`config.mk`:
```
export PLATFORM = asap7
export DESIGN_NAME = anton_neopixel_multi_stream
export DESIGN_NICKNAME = d
export VERILOG_FILES = /design/src/rtl/anton_neopixel_multi_stream_pkg.sv /design/src/rtl/anton_neopixel_multi_stream_bit_encoder.sv /design/src/rtl/anton_neopixel_multi_stream.sv
export SDC_FILE = /design/constraint.sdc
export NUM_CORES = 1
export LEC_CHECK = 0
export ABC_CLOCK_PERIOD_IN_PS = 581
export BUFFER_PORTS_ARGS = -buffer_cell BUFx2_ASAP7_75t_R
export CELL_PAD_IN_SITES_DETAIL_PLACEMENT = 1
export CELL_PAD_IN_SITES_GLOBAL_PLACEMENT = 1
export CORE_MARGIN = 1.2
export CORE_UTILIZATION = 50
export CORNER = TC
export DETAILED_ROUTE_END_ITERATION = 10
export PLACE_DENSITY_LB_ADDON = 0.1
export REMOVE_ABC_BUFFERS = 1
export SLEW_MARGIN = 30
export SYNTH_ARGS = -nofsm -noshare
export SYNTH_HDL_FRONTEND = slang
export SYNTH_SLANG_ARGS = --single-unit
```
`constraint.sdc`:
```
# times in ps, capacitances in fF
create_clock -name clk6_4mhz -period 581 [get_ports clk6_4mhz]
set_input_delay 29.05 -clock clk6_4mhz [delete_from_list [all_inputs] [get_ports clk6_4mhz]]
set_output_delay 29.05 -clock clk6_4mhz [all_outputs]
set_load 5 [all_outputs]
```
`src/rtl/anton_neopixel_multi_stream_pkg.sv`:
```
// Shared encodings and timing constants for the multi-channel WS2812 streamer.
package anton_neopixel_multi_stream_pkg;

  typedef enum logic [1:0] {
    NP_IDLE    = 2'd0,
    NP_PRELOAD = 2'd1,
    NP_STREAM  = 2'd2,
    NP_SYNC    = 2'd3
  } npState_t;

  localparam int T0_HIGH             = 2;
  localparam int T1_HIGH             = 5;
  localparam int RESET_DELAY_DEFAULT = 400;

  // Line level for one data bit at a given tick (8 ticks per bit).
  function automatic logic bitPattern(input logic dataBit, input logic [2:0] tick);
    return tick < (dataBit ? 3'(T1_HIGH) : 3'(T0_HIGH));
  endfunction

endpackage

```
`src/rtl/anton_neopixel_multi_stream_bit_encoder.sv`:
```
// One output lane: shadow byte (prefetch target), shift byte (on the wire) and pulse shaping.
module anton_neopixel_bit_encoder
  import anton_neopixel_multi_stream_pkg::*;
(
  input  logic       clk6_4mhz,
  input  logic       resetn,
  input  logic       clr,
  input  logic       shLoad,
  input  logic [7:0] shData,
  input  logic       xfer,
  input  logic       shiftEn,
  input  logic       en,
  input  logic       active,
  input  logic [2:0] tick,
  output logic       neo
);

  logic [7:0] shadowQ;
  logic [7:0] shiftQ;

  always_ff @(posedge clk6_4mhz or negedge resetn) begin
    if (!resetn) begin
      shadowQ <= '0;
      shiftQ  <= '0;
    end else if (clr) begin
      shadowQ <= '0;
      shiftQ  <= '0;
    end else begin
      if (shLoad) shadowQ <= shData;
      // The last preload byte lands on the same edge as the first transfer, so bypass it.
      if (xfer)         shiftQ <= shLoad ? shData : shadowQ;
      else if (shiftEn) shiftQ <= {shiftQ[6:0], 1'b0};
    end
  end

  assign neo = active & en & bitPattern(shiftQ[7], tick);

endmodule

```
`src/rtl/anton_neopixel_multi_stream.sv`:
```
// Multi-channel WS2812 streamer: one shared byte buffer, round-robin prefetch, per-lane encoders.
module anton_neopixel_multi_stream
  import anton_neopixel_multi_stream_pkg::*;
#(
  parameter int CHANNELS      = 4,
  parameter int PIXELS_PER_CH = 64,
  parameter int RESET_DELAY   = RESET_DELAY_DEFAULT,
  localparam int PW = (PIXELS_PER_CH > 1) ? $clog2(PIXELS_PER_CH) : 1,
  localparam int AW = $clog2(CHANNELS * PIXELS_PER_CH * 4)
) (
  input  logic                clk6_4mhz,
  input  logic                resetn,
  input  logic                start,
  input  logic                stop,
  input  logic                regCtrl32bit,
  input  logic                regCtrlLoop,
  input  logic [CHANNELS-1:0] chEnable,
  input  logic [PW-1:0]       pixelsMax,
  output logic [AW-1:0]       rdAddr,
  output logic                rdEn,
  input  logic [7:0]          rdData,
  output logic [CHANNELS-1:0] neoData,
  output logic [1:0]          state,
  output logic                frameDone
);

  localparam int CW = (CHANNELS > 1) ? $clog2(CHANNELS) : 1;
  localparam int SW = $clog2(RESET_DELAY + 1);
  localparam logic [4:0]    CH5       = 5'(CHANNELS);
  localparam logic [5:0]    CH6       = 6'(CHANNELS);
  localparam logic [SW-1:0] SYNC_LAST = SW'(RESET_DELAY - 1);
  localparam logic [PW-1:0] PIX_LAST  = PW'(PIXELS_PER_CH - 1);

  npState_t          stateQ, stateD;
  logic [4:0]        preCnt;
  logic [2:0]        tickQ, bitCnt;
  logic [5:0]        byteCycle;
  logic [PW-1:0]     pixQ, pixMaxQ, nextPix, pixSel, pixMaxClamp;
  logic [1:0]        bipQ, nextBip, bipSel, lastBip;
  logic [SW-1:0]     syncCnt;
  logic              bpp32Q;
  logic [CHANNELS-1:0] chEnQ;
  logic              rdVldQ;
  logic [CW-1:0]     rdCh, rdChQ;
  logic [AW-1:0]     rdAddrC;
  logic              lastByte, byteEnd, preDone, syncDone, accStart, sample;
  logic              xfer, shiftEn, streaming;

  assign state       = stateQ;
  assign byteCycle   = {bitCnt, tickQ};
  assign streaming   = (stateQ == NP_STREAM);
  assign lastBip     = bpp32Q ? 2'd3 : 2'd2;
  assign lastByte    = (pixQ == pixMaxQ) && (bipQ == lastBip);
  assign byteEnd     = streaming && (byteCycle == 6'd63);
  assign preDone     = (stateQ == NP_PRELOAD) && (preCnt == CH5);
  assign syncDone    = (stateQ == NP_SYNC) && (syncCnt == SYNC_LAST);
  assign accStart    = (stateQ == NP_IDLE) && start && !stop;
  assign sample      = accStart || (syncDone && regCtrlLoop && !stop);
  assign frameDone   = syncDone && !stop;
  assign xfer        = preDone || (byteEnd && !lastByte);
  assign shiftEn     = streaming && (tickQ == 3'd7);
  assign pixMaxClamp = (int'(pixelsMax) > PIXELS_PER_CH - 1) ? PIX_LAST : pixelsMax;

  always_comb begin
    nextBip = bipQ + 2'd1;
    nextPix = pixQ;
    if (bipQ == lastBip) begin
      nextBip = 2'd0;
      nextPix = pixQ + 1'b1;
    end
  end

  always_comb begin
    stateD = stateQ;
    case (stateQ)
      NP_IDLE:    if (start)                stateD = NP_PRELOAD;
      NP_PRELOAD: if (preDone)              stateD = NP_STREAM;
      NP_STREAM:  if (byteEnd && lastByte)  stateD = NP_SYNC;
      NP_SYNC:    if (syncDone)             stateD = regCtrlLoop ? NP_PRELOAD : NP_IDLE;
      default:                              stateD = NP_IDLE;
    endcase
    if (stop) stateD = NP_IDLE;
  end

  // Fixed read schedule: preload byte 0 for every lane, then prefetch the next byte
  // during the first CHANNELS cycles of each byte; nothing past the frame's last byte.
  always_comb begin
    rdEn   = 1'b0;
    rdCh   = '0;
    pixSel = pixQ;
    bipSel = bipQ;
    if ((stateQ == NP_PRELOAD) && (preCnt < CH5)) begin
      rdEn = 1'b1;
      rdCh = preCnt[CW-1:0];
    end else if (streaming && (byteCycle < CH6) && !lastByte) begin
      rdEn   = 1'b1;
      rdCh   = byteCycle[CW-1:0];
      pixSel = nextPix;
      bipSel = nextBip;
    end
  end

  assign rdAddrC = AW'(rdCh) * AW'(PIXELS_PER_CH * 4)
                 + AW'(pixSel) * AW'(bpp32Q ? 3'd4 : 3'd3)
                 + AW'(bipSel);
  assign rdAddr  = rdEn ? rdAddrC : '0;

  always_ff @(posedge clk6_4mhz or negedge resetn) begin
    if (!resetn) begin
      stateQ  <= NP_IDLE;
      preCnt  <= '0;
      tickQ   <= '0;
      bitCnt  <= '0;
      pixQ    <= '0;
      bipQ    <= '0;
      syncCnt <= '0;
      rdVldQ  <= 1'b0;
      rdChQ   <= '0;
    end else begin
      stateQ <= stateD;
      rdVldQ <= rdEn && !stop;
      rdChQ  <= rdCh;
      if (stop) begin
        preCnt  <= '0;
        tickQ   <= '0;
        bitCnt  <= '0;
        pixQ    <= '0;
        bipQ    <= '0;
        syncCnt <= '0;
      end else begin
        case (stateQ)
          NP_IDLE: if (start) begin
            preCnt <= '0;
            pixQ   <= '0;
            bipQ   <= '0;
          end
          NP_PRELOAD: preCnt <= preDone ? '0 : preCnt + 1'b1;
          NP_STREAM: begin
            tickQ <= tickQ + 1'b1;
            if (tickQ == 3'd7) bitCnt <= bitCnt + 1'b1;
            if (byteEnd) begin
              pixQ <= lastByte ? '0 : nextPix;
              bipQ <= lastByte ? '0 : nextBip;
            end
          end
          NP_SYNC: syncCnt <= syncDone ? '0 : syncCnt + 1'b1;
          default: ;
        endcase
      end
    end
  end

  // Frame configuration is only latched at frame boundaries.
  always_ff @(posedge clk6_4mhz or negedge resetn) begin
    if (!resetn) begin
      bpp32Q  <= 1'b0;
      chEnQ   <= '0;
      pixMaxQ <= '0;
    end else if (sample) begin
      bpp32Q  <= regCtrl32bit;
      chEnQ   <= chEnable;
      pixMaxQ <= pixMaxClamp;
    end
  end

  for (genvar g = 0; g < CHANNELS; g++) begin : gLane
    anton_neopixel_bit_encoder uEnc (
      .clk6_4mhz (clk6_4mhz),
      .resetn    (resetn),
      .clr       (stop),
      .shLoad    (rdVldQ && (rdChQ == CW'(g))),
      .shData    (rdData),
      .xfer      (xfer),
      .shiftEn   (shiftEn),
      .en        (chEnQ[g]),
      .active    (streaming),
      .tick      (tickQ),
      .neo       (neoData[g])
    );
  end

endmodule
```
==> summary.txt, run 1 <==
Timing
  • Measured slew at the worst slew-check pin: 186.2 ps
  • Relative slew slack: 0.4182
  • Tmin final: 563.0 ps
  • Tcrit/Tclk final: 0.9690
  • Fmax: 1776 MHz
  • Slew Limit Fails: 0
  • Final setup viols: 0
  • Final hold vios: 0
  • Worst hold margin: approximately 1 ps
  • Worst Clk Skew: 6.301 ps

Clock tree
  • Clock Tree Root: BUFx4
  • TritonCTS Buffers: 9
  • Reg clk slew, reported paths: between 30 and 40 ps
  • CTS tree: built
  • Clk buf depth: 2
  • Sink Count: between 100 and 150
  • Clk Latency, worst-skew pair: 69 ps
  • H-tree depth: 3

Status
  • Outcome: finished, final reports clean

Pwr
  • Switching part of the total: 0.4356
  • Pleak: ~88 nW
  • Internal: 0.3431 mW
  • VDD IR max: 1866 uV
  • Power per cell area: 5248 mW/mm^2
  • Logic gate share of total power: 0.504
  • Total power: 0.6082 mW
  • Flop pwr share: 0.313
  • Power share of the clock group: 0.184
  • Sw power: 0.2650 mW

Place
  • I/O Buffers: between 40 and 50
  • Final HPWL DP: ~1.6 mm
  • Routability cong.: 0.5621
  • Cells after DPL: roughly 930

Route
  • Drt first-iter violations: 152
  • Number of remaining DRC errors: 0
  • Post-DR vias/cell: 7.333
  • WL/cell: approximately 2.3 microns
  • ANT nets after route: 0
  • Drt first pass iters: 3
  • Final Routed Wirelength: 2.258 mm
  • Vias: 7,355

Critical path
  • CP max stage cell: DFFASRHQNx1
  • Buf/Inv on CP: 1
  • Ordered cell list for the critical path: XNOR2x2 > AND4x2 > AOI211x1 > OR3x1 > OA211x2 > NAND2x1 > FAx1 > OA31x2 > AO221x1 > OR4x1 > AOI21x1 > BUFx3
  • Slowest Stage Delay on Critical Path: 74 ps
  • Crit path DAT: 534 ps
  • Crit path max fanout: 6
  • FF-to-FF path depth: 10
  • Crit start category: flip-flop
  • Top Family by Delay on Critical Path: compound AO/OA/AOI/OAI gates
  • Levels on crit path: 12
  • Critical Path RT: 552 ps
  • Crit. End Element: output port
  • Critical path type: flip-flop to output port

Yosys
  • Ys async rst share: 1.000
  • Syn Area/Cell: 0.1403 sq um
  • Sequential area share after synthesis: 0.4052
  • Area share of the largest cell type after synthesis: 0.4052
  • Top cells by count, synth: DFFASRHQNx1 (108), NOR2x1 (86), AO21x1 (69)
  • Post-Syn Area: about 100 sq um
  • Synth unique cells: 40
  • Top_reg_cell synth: DFFASRHQNx1
  • Synth area leaders: DFFASRHQNx1 (41%), NOR2x1 (7.4%), AO21x1 (6.0%), OA211x2 (5.9%), NAND2x1 (4.8%)
  • Yosys warnings: 1
  • Synth Instances: 720
  • Yosys reg bits: about 110
  • Top-count cell post-synth: DFFASRHQNx1
  • Largest area contributor in the synthesized netlist: DFFASRHQNx1

Die
  • IO Pins: 42
  • Die Ht: 16.62 microns
  • Die Wd: 16.62 microns
  • Core area: between 150 and 200 sq um
  • Row count: 52
  • Initial Util: 0.5087
  • Full die area: 276.1 sq um

Layout
  • FF+latch area: 40.94 sq um
  • Antenna cell count: 0
  • Multi-input logic area: 53.42 sq um
  • Layout cell share with drive strength beyond 1: 0.3293
  • Filler cells: 1,423
  • Area Growth Syn to Fin: 14.69%
  • Final core occ: 0.5834
  • Final #Nets: between 900 and 1,000
  • Layout Cells excl Fill: 1,003

Global routing
  • Vias in the first global route: 7,068
  • First-pass GRT wire length: 3.601 mm
  • Gr ovfl total: 0
  • Largest net degree at the start of global routing: ~110
  • GRT Total Usage: 0.09792

Min path
  • Hold Path Class: primary input to flip-flop
  • Worst Hold Depth: 2

Job
  • Max-cap violations: 0
-- path summary, 6_finish.rpt --
path                                         from                             endpoint  slack [ps]
min in group asynchronous                  resetn  gLane[0].uEnc.shiftQ[7]$_DFFE_PN0P_           8
hold / removal                               stop  gLane[3].uEnc.shiftQ[5]$_DFFE_PN0P_           1
setup reg to reg             state[0]$_DFFE_PN0P_  gLane[1].uEnc.shiftQ[7]$_DFFE_PN0P_         122
max in group asynchronous                  resetn               syncCnt[6]$_DFFE_PN0P_         433
setup / recovery           pixMaxQ[0]$_DFFE_PN0P_                            rdAddr[7]          18
hold reg to reg             preCnt[0]$_DFFE_PN0P_                   rdChQ[0]$_DFF_PN0_          66
-- metrics by stage --
| stage | area (sq um) | setup slack [ps] | TNS, ps |
|---|---|---|---|
| after global placement | 108.6 | 59.35 | 0 |
| after global routing | 115.9 | -0.3950 | -0.6473 |
| after detailed placement | 108.9 | 47.47 | 0 |
| after CTS | 113.5 | 0.3256 | 0 |
| after floorplan | 100.9 | -15.69 | -251.6 |
| final | 115.9 | 18.03 | 0 |
-- power by group through the flow --
stage | clock network, mW | registers [mW] | logic, mW
final | 0.112 | 0.190 | 0.306
after global routing | 0.120 | 0.192 | 0.320
after CTS | 0.113 | 0.191 | 0.293
after detailed placement | 0 | 0.198 | 0.279
after global placement | 0 | 0.197 | 0.275
after floorplan | 0 | 0.205 | 0.215
-- state kept, by name, summed over array words and instances (netlist names) --
name	cells
gLane.uEnc.shadowQ	32
gLane.uEnc.shiftQ	32
syncCnt	9
pixMaxQ	6
pixQ	6
preCnt	5
chEnQ	4
bitCnt	3
tickQ	3
bipQ	2
rdChQ	2
state	2
bpp32Q	1
rdVldQ	1
-- logic make-up after synthesis --
logic type / count (synthesis) / synth area share
simple gates: 269 / 0.2429
compound gates: 211 / 0.2358
flops: 108 / 0.4052
buf+inv: 100 / 0.06595
xor+xnor: 30 / 0.04776
fa+ha+maj: 1 / 0.002020
other cells: 1 / 0.0004329
-- worst register-to-register path, delay by kind of cell (launching register included) --
| family | cells | stage delay (ps) |
|---|---|---|
| flops | 1 | 69 |
| buf+inv | 3 | 112 |
| compound gates | 3 | 108 |
| simple gates | 4 | 151 |
-- cells in the final DEF, fill, tap and decap left out, drive strengths merged, types with 4 or more instances in the layout --
cell type / instances
BUF: 126
DFFASRHQN: 108
TIEHI: 108
NOR2: 86
AO21: 70
NAND2: 58
OA211: 51
INV: 44
OA21: 34
OR3: 25
AND3: 24
AND2: 22
XNOR2: 19
OR2: 17
AOI211: 16
OR4: 16
OAI21: 13
XOR2: 11
AND4: 10
AOI21: 8
OAI22: 4
OR5: 4
AO221: 4
-- routing by layer --
layer / global-route usage / routed length [microns] / vias to the layer above
M1: - / - / 2734
M2: 0.2242 / 879 / 4253
M3: 0.2149 / 1204 / 338
M4: 0.01613 / 145 / 30
M5: 0.01746 / 29 / 0
M6: 0 / 0 / 0
M7: 0 / 0 / -
-- timing repair --
item	in CTS	in global routing
pin swaps	2	4
resized for setup	2	3
setup buffers	8	13
hold buffers	28	4
hold endpoints to repair	46	24
setup endpoints to repair	2	2
-- layout make-up --
type                    instances  share of cell area
well taps                     104             0.02617
tie cells                     108             0.04076
flip-flops and latches        108              0.3533
repair buffers                115             0.08619
clock inverters                 4            0.007172
multi-input cells             511              0.4610
inverters                      42             0.01623
clock buffers                  11            0.009185
Note: power is estimated with default switching activity, not from simulation.
==> run 2, diff against run 1 <==
CORE_MARGIN = unset   (was 1.2)
==> summary.txt, run 2 (synthesis gave the netlist of run 1 again) <==
Layout
  • Layout cell share with drive strength beyond 1: 0.3255 (-0.003725)
  • Layout Cells excl Fill: 1,001 (-0.20%)
  • Post-route cell area: 115.5 sq um (-0.31%)
  • Area Growth Syn to Fin: 14.33%
  • Largest regs: gLane.uEnc.shadowQ: 32 flops, gLane.uEnc.shiftQ: 32 flops, syncCnt: 9 flops
  • Antenna cell count: 0 (unchanged)
  • Final #Nets: 918 (-0.22%)
  • Most frequent cells in the layout: DFFASRHQNx1 (108), TIEHIx1 (108), NOR2x1 (86), BUFx2 (72), AO21x1 (69)

Timing
  • Fmax: 1772 MHz (-0.25%)
  • Worst hold margin: 1.567 ps (+0.5653 ps)
  • Setup_tns: 0 ps (unchanged)
  • Tcrit/Tclk final: 0.9714 (+0.002415)
  • Slew Limit Fails: 0 (unchanged)
  • Worst Clk Skew: 6.503 ps (+0.2023 ps)
  • Tmin final: 564.4 ps (+1.403 ps)
  • Final hold vios: 0 (unchanged)
  • Unrepaired setup endpoints after global routing: no
  • Relative slew slack: 0.4133 (-0.004877)
  • Measured slew at the worst slew-check pin: 187.7 ps (+1.561 ps)
  • Final setup viols: 0 (unchanged)

Pwr
  • Pleak: 87.64 nW (-0.44%)
  • Power share of the clock group: 0.195 (+0.011)
  • Sw power: 0.2657 mW (+0.26%)
  • Internal: 0.3435 mW (+0.10%)
  • Power per cell area: 5274 mW/mm^2 (+0.49%)
  • Switching part of the total: 0.4360 (about the same)
  • VDD IR max: 1504 uV (-19%)
  • Logic gate share of total power: 0.493 (-0.011)
  • Flop pwr share: 0.313 (about the same)
  • Total power: 0.6092 mW (+0.17%)

Route
  • Post-DR vias/cell: 7.346 (+0.17%)
  • Number of remaining DRC errors: 0 (unchanged)
  • Final Routed Wirelength: 2.210 mm (-2.1%)
  • WL/cell: 2.208 microns (-1.9%)
  • Vias: 7,353 (-0.027%)
  • Drt first pass iters: 4 (+1)
  • ANT nets after route: 0 (unchanged)
  • Drt first-iter violations: 148 (-2.6%)

Die
  • Full die area: 262.9 sq um (-4.8%)
  • Initial Util: 0.5087 (unchanged)
  • Row count: 52 (unchanged)
  • Die Wd: 16.22 microns (-2.4%)
  • Core area: 198.6 sq um (unchanged)
  • IO Pins: 42 (unchanged)
  • Die Ht: 16.22 microns (-2.4%)

Place
  • Final HPWL DP: 1.511 mm (-3.1%)
  • I/O Buffers: 41 (unchanged)
  • Cells after DPL: 933 (unchanged)
  • DP Area: 108.8 sq um (about the same)
  • Routability cong.: 0.5680 (+1.0%)

Critical path
  • Worst R2R Setup Slack: 116 ps (-6 ps)
  • FF-to-FF path depth: 10 (unchanged)
  • Crit path DAT: 535 ps (about the same)
  • Crit. End Element: output port
  • Reg2reg start: state[0]$_DFFE_PN0P_
  • Crit start category: flip-flop
  • Crit path max fanout: 17 (+11)
  • Crit Reg-Reg Endpoint: gLane[1].uEnc.shiftQ[1]$_DFFE_PN0P_
  • Critical Path RT: 552 ps (about the same)
  • Critical path type: flip-flop to output port

Global routing
  • GRT M4 Usage: 0.01658 (+0.0004577)
  • Most Crowded Layer GR: M2
  • GRT Total Usage: 0.1039 (+0.005969)
  • Gr ovfl total: 0 (unchanged)
  • M2 Usage GRT: 0.2430 (+0.01878)
  • Vias in the first global route: 7,015 (-0.75%)
  • First-pass GRT wire length: 3.585 mm (-0.44%)
  • Largest net degree at the start of global routing: 109 (unchanged)
  • GR Util M3: 0.2254 (+0.01048)

Clock tree
  • Clock Tree Root: BUFx4
  • H-tree depth: 3 (unchanged)
  • CTS tree: built
  • Reg clk slew, reported paths: 35 ps (about the same)
  • TritonCTS Buffers: 9 (unchanged)
  • Clk buf depth: 2 (unchanged)
  • Clk Latency, worst-skew pair: 69 ps (about the same)
  • Sink Count: 108 (unchanged)

Min path
  • Worst hold start: rdData[7]
  • Worst Hold Depth: 4 (+2)
  • Hold Crit Endpoint: gLane[0].uEnc.shadowQ[7]$_DFF_PN0_
  • Hold Path Class: primary input to flip-flop

Status
  • Outcome: finished, final reports clean

Job
  • Max-cap violations: 0 (unchanged)
==> run 2: cell count changes in the layout (fill, tap and decap cells not counted), sizes merged <==
| cell | delta |
|---|---|
| BUF | -3 |
| INV | +2 |
| CKINVDC | -1 |
==> run 2: through the flow <==
stage	setup WS [ps]	utilization
detailed placement	52.17	0.5477
finish	16.62	0.5815
CTS	3.325	0.5724
global placement	58.72	0.5462
floorplan	-15.69	-
global route	0.6008	0.5815
==> run 2: repair_timing <==
item,CTS,global route
setup buffers,9,9
pin swaps,2,4
endpoints found under the setup margin,2,2
endpoints found under the hold margin,44,12
gates resized for setup,1,1
hold buffers,31,2
==> run 2: how the worst max path moves through the flow <==
stage | start | depth (start not counted) | slack (ps) | endpoint
2_1_floorplan | state[0]$_DFFE_PN0P_ | 8 | -16 | gLane[0].uEnc.shiftQ[7]$_DFFE_PN0P_
5_1_grt | bitCnt[0]$_DFFE_PN0P_ | 13 | 0.6 | rdAddr[7]
3_3_place_gp | bipQ[0]$_DFFE_PN0P_ | 12 | 59 | rdAddr[7]
4_1_cts | pixMaxQ[5]$_DFFE_PN0P_ | 12 | 3 | rdAddr[7]
6_report | bpp32Q$_DFFE_PN0P_ | 10 | 17 | rdAddr[5]
3_5_place_dp | bipQ[0]$_DFFE_PN0P_ | 12 | 52 | rdAddr[7]
==> run 2: power by group through the flow <==
stage / registers [mW] / clock network (mW) / logic (mW)
after global placement: 0.197 / 0 / 0.275
after detailed placement: 0.198 / 0 / 0.278
after CTS: 0.191 / 0.119 / 0.292
after floorplan: 0.205 / 0 / 0.215
final: 0.190 / 0.119 / 0.300
after global routing: 0.192 / 0.126 / 0.314
==> run 2: layout make-up <==
type	instances	area [sq um]
clock inverter	5	0.7436
sequential	108	40.94
tie	108	4.724
multi-input combinational	511	53.41
clock buffer	10	1.094
fill	1431	83.12
inverter	42	1.866
timing repair buffer	113	9.710
tap	104	3.033
==> run 2: worst max-delay path, cell delays in order (launching register included) <==
cell and delay [ps]:
DFFASRHQNx1 71, BUFx3 40, XOR2x2 40, OR5x1 66, OR5x1 67, NAND2x2 29
OA31x2 35, AO221x1 34, XNOR2x2 39, AND2x2 19, BUFx2 27
==> run 2: layer usage <==
| layer | part of all wire | routed length, microns | up-vias |
|---|---|---|---|
| M1 | - | - | 2729 |
| M2 | 0.39 | 853 | 4225 |
| M3 | 0.53 | 1173 | 364 |
| M4 | 0.067 | 149 | 35 |
| M5 | 0.015 | 34 | 0 |
| M6 | 0 | 0 | 0 |
| M7 | 0 | 0 | - |
==> run 3, diff against run 2 <==
CORE_UTILIZATION = 30   (was 50)
PLACE_DENSITY = 0.64   (was unset)
PLACE_DENSITY_LB_ADDON = unset   (was 0.1)
==> summary.txt, run 3 (synthesis gave the netlist of run 1 again) <==
Place
  • DP Area: 109.8 sq um (+0.88%)
  • I/O Buffers: 41 (unchanged)
  • Routability cong.: 0.5452 (-4.0%)
  • Dpl ws: 51.55 ps (-0.6116 ps)
  • Final HPWL DP: 1.507 mm (-0.26%)

Critical path
  • Buf/Inv on CP: 3 (+1)
  • Crit path DAT: 529 ps (-6 ps)
  • Crit. End Element: output port
  • Crit path max fanout: 17 (unchanged)
  • CP max stage cell: DFFASRHQNx1
  • Critical path type: flip-flop to output port
  • Worst R2R Setup Slack: 109 ps (-6 ps)
  • Critical Path RT: 552 ps (about the same)
  • Slowest Stage Delay on Critical Path: 72 ps (about the same)
  • Top Family by Delay on Critical Path: simple AND/OR/NAND/NOR gates
  • Most common cell on crit path: OR5x1
  • Crit start category: flip-flop
  • Ordered cell list for the critical path: BUFx5 > XOR2x2 > OR5x1 > OR5x1 > BUFx3 > AO22x1 > AOI221x1 > AO221x1 > XNOR2x2 > AND2x2 > BUFx2

Route
  • Post-DR vias/cell: 6.884 (-6.3%)
  • Drt first-iter violations: 135 (-8.8%)
  • Final Routed Wirelength: 2.221 mm (+0.50%)
  • Drt first pass iters: 3 (-1)
  • Number of remaining DRC errors: 0 (unchanged)
  • ANT nets after route: 0 (unchanged)
  • WL/cell: 2.136 microns (-3.3%)
  • Vias: 7,159 (-2.6%)

Layout
  • Largest regs: gLane.uEnc.shadowQ: 32 flops, gLane.uEnc.shiftQ: 32 flops, syncCnt: 9 flops
  • Most frequent cells in the layout: DFFASRHQNx1 (108), TIEHIx1 (108), NOR2x1 (86), BUFx2 (76), AO21x1 (69)
  • Antenna cell count: 0 (unchanged)
  • Layout cell share with drive strength beyond 1: 0.3322 (+0.006700)
  • Filler cells: 1,969 (+38%)
  • Multi-input logic area: 53.41 sq um (unchanged)
  • Post-route cell area: 117.4 sq um (+1.6%)
  • Final #Nets: 926 (+0.87%)
  • FF+latch area: 40.94 sq um (unchanged)
  • Area Growth Syn to Fin: 16.16%

Timing
  • Final setup viols: 0 (unchanged)
  • Tcrit/Tclk final: 0.9609 (-0.01044)
  • Fmax: 1791 MHz (+1.1%)
  • Worst Clk Skew: 6.519 ps (+0.01588 ps)
  • Unrepaired setup endpoints after global routing: no
  • Measured slew at the worst slew-check pin: 179.1 ps (-8.644 ps)
  • Slew Limit Fails: 0 (unchanged)
  • Final worst-path setup slack: 22.69 ps (+6.065 ps)
  • Relative slew slack: 0.4403 (+0.02701)
  • Tmin final: 558.3 ps (-6.065 ps)
  • Final hold vios: 0 (unchanged)

Min path
  • Hold Path Class: primary input to flip-flop

Die
  • Die Wd: 20.35 microns (+26%)
  • IO Pins: 42 (unchanged)
  • Core area: 331.2 sq um (+67%)
  • Row count: 67 (+29%)
  • Full die area: 414.2 sq um (+58%)
  • Initial Util: 0.3051 (-0.2035)
  • Die Ht: 20.35 microns (+26%)

Clock tree
  • CTS tree: built
  • Clock Tree Root: BUFx4
  • Reg clk slew, reported paths: 35 ps (about the same)
  • Clk Latency, worst-skew pair: 72 ps (+2 ps)
  • TritonCTS Buffers: 9 (unchanged)
  • Sink Count: 108 (unchanged)
  • Clk buf depth: 2 (unchanged)
  • H-tree depth: 3 (unchanged)

Global routing
  • First-pass GRT wire length: 3.453 mm (-3.7%)
  • Vias in the first global route: 6,679 (-4.8%)
  • Largest net degree at the start of global routing: 109 (unchanged)
  • GRT Total Usage: 0.06503 (-0.03886)
  • Gr ovfl total: 0 (unchanged)

Pwr
  • VDD IR max: 1397 uV (-7.1%)
  • Power per cell area: 5281 mW/mm^2 (+0.12%)
  • Pleak: 88.79 nW (+1.3%)

Status
  • Outcome: finished, final reports clean

Job
  • Max-cap violations: 0 (unchanged)
## run 3: cell type report
class / count / share of cell area
Multi-Input combinational cell: 511 / 0.4550
Inverter: 42 / 0.01590
Clock inverter: 7 / 0.01043
Sequential cell: 108 / 0.3488
Tap cell: 134 / 0.03329
Tie cell: 108 / 0.04025
Clock buffer: 9 / 0.007826
Timing Repair Buffer: 121 / 0.08845
## run 3: power breakdown
group	total [mW]	internal, mW	leakage, nW	switching [mW]
clock network	0.125	0.0377	2.18	0.0871
registers	0.190	0.170	15.7	0.0191
logic	0.306	0.137	71.0	0.169
## run 3: routing by layer
metal | track usage | wire, microns | share of wire
M5 | 0.01136 | 33 | 0.015
M6 | 0 | 0 | 0
M4 | 0.01325 | 110 | 0.050
M3 | 0.1349 | 1114 | 0.50
M2 | 0.1560 | 963 | 0.43
M7 | 0 | 0 | 0
## run 3: worst reg2reg max path: cells and delay by family, from the launching register on
kind            cells  stage delay (ps)
buf+inv             3              118
compound gates      3              108
flops               1               73
simple gates        4              151
## run 3: through the flow
stage	power, mW	cells	setup TNS (ps)	util	hold slack, ps
after floorplan	0.4196	769	-251.6	-	7.887
after global placement	0.4791	962	0	0.3306	54.05
after detailed placement	0.4802	964	0	0.3314	54.26
after CTS	0.6175	1022	0	0.3476	0.9282
after global routing	0.6461	1040	0	0.3544	1.363
final	0.6198	1040	0	0.3544	6.663
## run 3: repair_timing
item	in CTS	in global routing
setup endpoints to repair	2	2
pin swaps	2	5
resized for setup	1	3
hold buffers	32	5
setup buffers	10	11
hold endpoints to repair	70	9
## run 3: worst paths after layout
| kind | start | end | depth (start not counted) |
|---|---|---|---|
| worst max register to register | state[0]$_DFFE_PN0P_ | gLane[2].uEnc.shiftQ[7]$_DFFE_PN0P_ | 10 |
| min in group asynchronous | resetn | gLane[0].uEnc.shadowQ[7]$_DFF_PN0_ | 6 |
| worst max-delay path | bpp32Q$_DFFE_PN0P_ | rdAddr[5] | 11 |
| worst min register to register | gLane[2].uEnc.shadowQ[6]$_DFF_PN0_ | gLane[2].uEnc.shadowQ[6]$_DFF_PN0_ | 2 |
| worst min-delay path | pixelsMax[1] | pixMaxQ[1]$_DFFE_PN0P_ | 4 |
| max in group asynchronous | resetn | gLane[2].uEnc.shiftQ[2]$_DFFE_PN0P_ | 7 |
